==> config.mk <==
export PLATFORM = asap7
export DESIGN_NAME = mux_nway_stream
export DESIGN_NICKNAME = d
export VERILOG_FILES = /design/src/rtl/mux_nway_stream.sv
export SDC_FILE = /design/constraint.sdc
export NUM_CORES = 1
export LEC_CHECK = 0
export ABC_AREA = 1
export BUFFER_PORTS_ARGS = -buffer_cell BUFx2_ASAP7_75t_R
export CORE_MARGIN = 1.5
export CORE_UTILIZATION = 35
export CORNER = WC
export CTS_BUF_LIST = BUFx4_ASAP7_75t_R
export DETAILED_ROUTE_END_ITERATION = 8
export PLACE_DENSITY_LB_ADDON = 0.05
export SYNTH_ARGS = -nofsm -noshare
export SYNTH_HDL_FRONTEND = slang
export SYNTH_SLANG_ARGS = --single-unit
export TNS_END_PERCENT = 100
==> constraint.sdc <==
# times in ps, capacitances in fF
create_clock -name clk_i -period 1145 [get_ports clk_i]
set_input_delay 114.5 -clock clk_i [delete_from_list [all_inputs] [get_ports clk_i]]
set_output_delay 114.5 -clock clk_i [all_outputs]
set_load 5 [all_outputs]
==> src/rtl/mux_nway_stream.sv <==
// ============================================================================
// Module   : mux_nway_stream
// Purpose  : N-way valid/ready stream mux, fixed-select or round-robin,
//            with a one-entry registered output buffer.
// Revision : 1.0
// ============================================================================
`default_nettype none

module mux_nway_stream #(
  parameter int WIDTH = 16,
  parameter int N     = 4,
  localparam int SW   = $clog2(N)
) (
  input  logic             clk_i,
  input  logic             reset_i,
  input  logic             rr_en_i,
  input  logic [SW-1:0]    sel_i,
  input  logic [N*WIDTH-1:0] in_data_i,
  input  logic [N-1:0]     in_valid_i,
  output logic [N-1:0]     in_ready_o,
  output logic [WIDTH-1:0] out_o,
  output logic [SW-1:0]    out_chan_o,
  output logic             out_valid_o,
  input  logic             out_ready_i
);

  logic [WIDTH-1:0] out_q,   out_d;
  logic [SW-1:0]    chan_q,  chan_d;
  logic             valid_q, valid_d;
  logic [SW-1:0]    ptr_q,   ptr_d;

  logic [SW-1:0]    grant;
  logic             grant_vld;
  logic [SW-1:0]    cand;
  logic             load_en;
  logic             xfer;

  assign load_en = !valid_q || out_ready_i;

  // Descending scan so the nearest channel after ptr wins.
  always_comb begin
    grant     = '0;
    grant_vld = 1'b0;
    cand      = '0;
    if (rr_en_i) begin
      for (int k = N; k >= 1; k--) begin
        cand = SW'((int'(ptr_q) + k) % N);
        if (in_valid_i[cand]) begin
          grant     = cand;
          grant_vld = 1'b1;
        end
      end
    end else if (int'(sel_i) < N) begin
      if (in_valid_i[sel_i]) begin
        grant     = sel_i;
        grant_vld = 1'b1;
      end
    end
  end

  always_comb begin
    in_ready_o = '0;
    if (grant_vld && !reset_i) begin
      in_ready_o[grant] = load_en;
    end
  end

  assign xfer = grant_vld && load_en;

  always_comb begin
    out_d   = out_q;
    chan_d  = chan_q;
    valid_d = valid_q;
    ptr_d   = ptr_q;
    if (xfer) begin
      out_d   = in_data_i[grant*WIDTH +: WIDTH];
      chan_d  = grant;
      valid_d = 1'b1;
      ptr_d   = grant;
    end else if (valid_q && out_ready_i) begin
      valid_d = 1'b0;
    end
  end

  always_ff @(posedge clk_i or posedge reset_i) begin
    if (reset_i) begin
      out_q   <= '0;
      chan_q  <= '0;
      valid_q <= 1'b0;
      ptr_q   <= SW'(N - 1);
    end else begin
      out_q   <= out_d;
      chan_q  <= chan_d;
      valid_q <= valid_d;
      ptr_q   <= ptr_d;
    end
  end

  assign out_o       = out_q;
  assign out_chan_o  = chan_q;
  assign out_valid_o = valid_q;

endmodule

`default_nettype wire

### Word level (Yosys, flattened, before mapping)

Cells that the tools add are included.

| storage, ports and cells | value |
|---|---|
| flip-flop bits (word level) | 21 |
| word-level logic and storage cells | 52 |
| output and inout bits | 23 |
| input bits | 74 |

| operators by class | value |
|---|---|
| add/subtract/negate cells | 4 |
| bitwise operators | 1 |
| multiplexer cells | 27 |
| order comparisons | 7 |
| shift operators | 1 |
| reductions and logical operators | 8 |

Operators with widths:

| operator | count |
|---|---|
| $shiftx 64x7->16 | 1 |
| $lt 2x3->1 const B | 6 |
| $mux 1 | 14 |
| $mux 2 | 6 |
| $bmux 1 s2 | 5 |
| $add 2x1->2 const B | 2 |
| $add 2x2->2 const B | 2 |
| $and 4x4->4 | 1 |
| $logic_and 1x1->1 | 4 |
| $mux 4 | 1 |
| $demux 1 s2 | 1 |
| $ge 2x1->1 const B | 1 |
| $logic_not 1->1 | 2 |
| $reduce_bool 2->1 | 1 |
| $logic_or 1x1->1 | 1 |

### Depth between registers and ports, before layout

| depth | value |
|---|---|
| depth after elaboration | 14 |
| depth in mapped cells | 15 |
| gate-level depth less buffers | 13 |

### Worst setup path after synthesis

OpenSTA, ideal clock, no wires.

| timing path | value |
|---|---|
| path type | reg2out |
| start | register ptr_q[0] |
| end | output in_ready_o[1] |
| stages on the path, launching flop included | 11 |
| required time | 1,030.5 ps |
| setup slack | 515.2 ps |
| arrival | 515.3 ps |
| path buffers | 3 |
| cells stage by stage | DFFASRHQNx1 > BUFx12f > INVx4 > NAND2x2 > AOI21x1 > OA21x2 > OAI21x1 > AOI21x1 > BUFx2 > BUFx3 > AND4x1 |

| on the way | value |
|---|---|
| longest elaborated chain between the ends | 14 |
| elaborated cells on any way between the ends | 30 |
| those cells by class | 4 x add/sub; 2 x order compare; 21 x mux; 1 x bitwise; 2 x reduce/logical |

RTL lines:

| item | line | source |
|---|---|---|
| start: declaration | 30 | `logic [SW-1:0] ptr_q, ptr_d;` |
| start signal: assignment | 90 | `ptr_q <= SW'(N - 1);` |
| start signal: assignment | 95 | `ptr_q <= ptr_d;` |
| $add 2x1->2 | 47 | `cand = SW'((int'(ptr_q) + k) % N);` |
| $bmux 1 s2 | 48 | `if (in_valid_i[cand]) begin` |
| $mux 1 (not written as such) | 48 |  |
| $mux 2 (4 in a row) | 48 |  |
| $mux 2 | 45 | `if (rr_en_i) begin` |
| $lt 2x3->1 (not written as such) or $ge 2x1->1 (tied branches) | 64 | `in_ready_o[grant] = load_en;` |
| $logic_and 1x1->1 (not written as such) | 64 |  |
| $mux 1 (not written as such) | 64 |  |
| $demux 1 s2 | 64 |  |
| $and 4x4->4 (no line) | - |  |
| $mux 4 (*) | 63 | `if (grant_vld && !reset_i) begin` |
| end: declaration | 20 | `output logic [N-1:0] in_ready_o,` |

Every way passes the cells marked *; elsewhere a longest branch is shown, timed or not. The select of a mux whose other input is x is not followed.

### Worst setup path after layout

| timing path | value |
|---|---|
| start | register ptr_q[0] |
| end | output in_ready_o[0] |

The elaborated chain is that of the path after synthesis.

==> run metrics <==
critical path fanouts, max 18; most used cell, CP AOI21x1; Critical Path End Type output pin; most common cell after layout, fill and taps aside BUFx2; Worst setup SP type register; Post-Route Setup TNS 0 ps; DIE AREA 162 um2; Nets 471; Clk pwr share 5.2%; die width 12.7 um; Synthesis Warnings 1; Post-DP HPWL 662 um; worst-margin pin slew 254 ps; clk root buf BUFx4; via count of the first global-routing pass 2,758; vias per cell 5.77; Overflow after GRT 0; most frequent cells in the layout BUFx2 (100), NAND2x1 (63), AOI21x1 (56); cell area power density 4330 mW/mm2; CTS max path bufs 2; RSZ-0062 raised after global routing false; clk sinks 21; cts hold-fix bufs 0; post_cts resized 0; switching share of power 54.2%; starting DRC count in detailed routing 41; final hold vios 0; post-route cell area 42.0 um2; Tcrit/Tclk final 76.3%; status completed; pin count of the biggest net entering global routing 34; internal power 0.0828 mW; DR pass1 iterations 2; Synth cell types 27; RePlAce Congestion 0.546; Worst Min Path Start out_ready_i; Fillers 580; FMAX 1140 MHz; worst skew pair latency 76 ps; Leak 380 nW; Std-Cell Core Area 91.3 um2; CTS tree done; Peak VDD IR 1.24 mV; Worst Path Arrival 760 ps; WP data required 1031 ps; Critical-path top delay cell DFFASRHQNx1; Final Critical Period 874 ps; CTS buffer count 3; HP Class in -> reg; Post-DP Area 41.6 um2; Starting Density 36.2%; max_slew headroom 20.7%; clock-pin slew on the worst setup and hold paths 37 ps; r2r startpoint ptr_q[0]$_DFFE_PP1P_; via count 2,691; Pins Over Slew Limit 0; Mean Syn Cell Area 0.116 um2; clk_skew 4.15 ps; P_sw 0.0986 mW; # rows 35; final worst slack 271 ps; DR WL/cell 1.73 um; DRT antenna net count 0; Synth Instances 285; final wirelength 808 um; port buffer count 96; Yosys reg bits 21; critical path, cell by cell INVx4, NAND2x2, AOI21x1, OA21x2, OAI21x1, AOI21x1, INVx2, NOR2x1, AND3x1, BUFx2; worst slack at placement 358 ps; fraction of layout instances using a drive strength above 1 36.1%; DRC 0; H-tree lvl count 1; Max Cap Viol 0; critical path class reg -> out; combinational fraction of design power 74.4%; Ports 97; synthesized area 33.0 um2; Crit path largest cell delay 197 ps; Die Y 12.7 um; Layout area overhead 27.1%; GR Util All Layers 6.09%; register share of total power 20.5%; crit path launch ptr_q[0]$_DFFE_PP1P_; Ant. Diodes 0; register area share after synthesis 24.1%; postcts setup bufs 0; first-pass GRT wire length 1.30 mm; final setup vio count 0
==> per-stage QoR <==
stage               hold slack [ps]  power [mW]  std cells  utilization [%]
floorplan                      80.1       0.158        305                -
global placement               85.4       0.174        462             45.6
detailed placement             86.0       0.175        462             45.6
CTS                            47.9       0.184        466             46.0
global route                   48.8       0.191        466             46.0
finish                         48.3       0.182        466             46.0
==> final cells by class <==
type | count | area [um2] | area share (%)
clock buffer | 3 | 0.306 | 0.729
clock inverter | 1 | 0.0583 | 0.139
inverter | 39 | 1.81 | 4.31
multi-input combinational | 210 | 21.5 | 51.2
sequential | 21 | 7.96 | 19.0
tap | 70 | 2.04 | 4.86
tie | 21 | 0.919 | 2.19
timing repair buffer | 101 | 7.38 | 17.6
==> routing by layer <==
metal | routed length, um | track usage (%)
M7 | 0 | 0
M5 | 46 | 2.17
M3 | 355 | 11.2
M4 | 76 | 3.01
M2 | 330 | 13.5
M6 | 0 | 0
==> worst max-delay path, delay by kind of cell (launching register included) <==
family,cells,cell delay (ps)
compound gates,4,126
simple gates,3,173
flops,1,197
buf+inv,3,181
==> state kept, by name (all words and copies together) (netlist names) <==
| signal | flops |
|---|---|
| out_chan_o | 2 |
| out_o | 16 |
| out_valid_o | 1 |
| ptr_q | 2 |
==> cell families after synthesis <==
| family | after synthesis | share of synthesized area [%] |
|---|---|---|
| AOI/OAI and AO/OA | 81 | 27.9 |
| and+or+nand+nor | 127 | 36.2 |
| buffers and inverters | 53 | 10.6 |
| other | 1 | 0.132 |
| DFF | 21 | 24.1 |
| xor gates and xnor gates | 2 | 0.971 |
==> synth_stat cells (all sizes together) <==
library cell	instances	area (um2)
DFFASRHQN	21	7.96
AND3	8	0.700
AO21	7	0.612
TIEHI	1	0.0437
AOI21	56	6.53
XOR2	1	0.160
AND4	2	0.204
XNOR2	1	0.160
AND2	19	1.66
NAND3	1	0.160
NOR3	3	0.481
OAI21	15	1.75
BUF	14	1.72
OA211	1	0.117
NAND2	64	5.66
NOR2	29	3.00
OA21	2	0.204
OR4	1	0.102
INV	39	1.79
==> power by group through the flow <==
| stage | clock network [mW] | registers, mW | logic (mW) |
|---|---|---|---|
| 2_1_floorplan | 0 | 0.0343 | 0.124 |
| 3_5_place_dp | 0 | 0.0379 | 0.137 |
| 4_1_cts | 0.00987 | 0.0373 | 0.137 |
| 6_report | 0.00941 | 0.0372 | 0.135 |
| 3_3_place_gp | 0 | 0.0378 | 0.136 |
| 5_1_grt | 0.0101 | 0.0380 | 0.143 |
==> path summary, 6_finish.rpt <==
path / endpoint / slack, ps / depth (start not counted)
setup / recovery: in_ready_o[0] / 271 / 10
hold / removal: out_valid_o$_DFFE_PP0P_ / 48 / 2
setup reg to reg: out_o[7]$_DFFE_PP0P_ / 367 / 12
hold reg to reg: out_chan_o[1]$_DFFE_PP0P_ / 84 / 1
max in group asynchronous: ptr_q[0]$_DFFE_PP1P_ / 982 / 2
min in group asynchronous: out_o[8]$_DFFE_PP0P_ / 73 / 2
(Power assumes the default switching activity.)
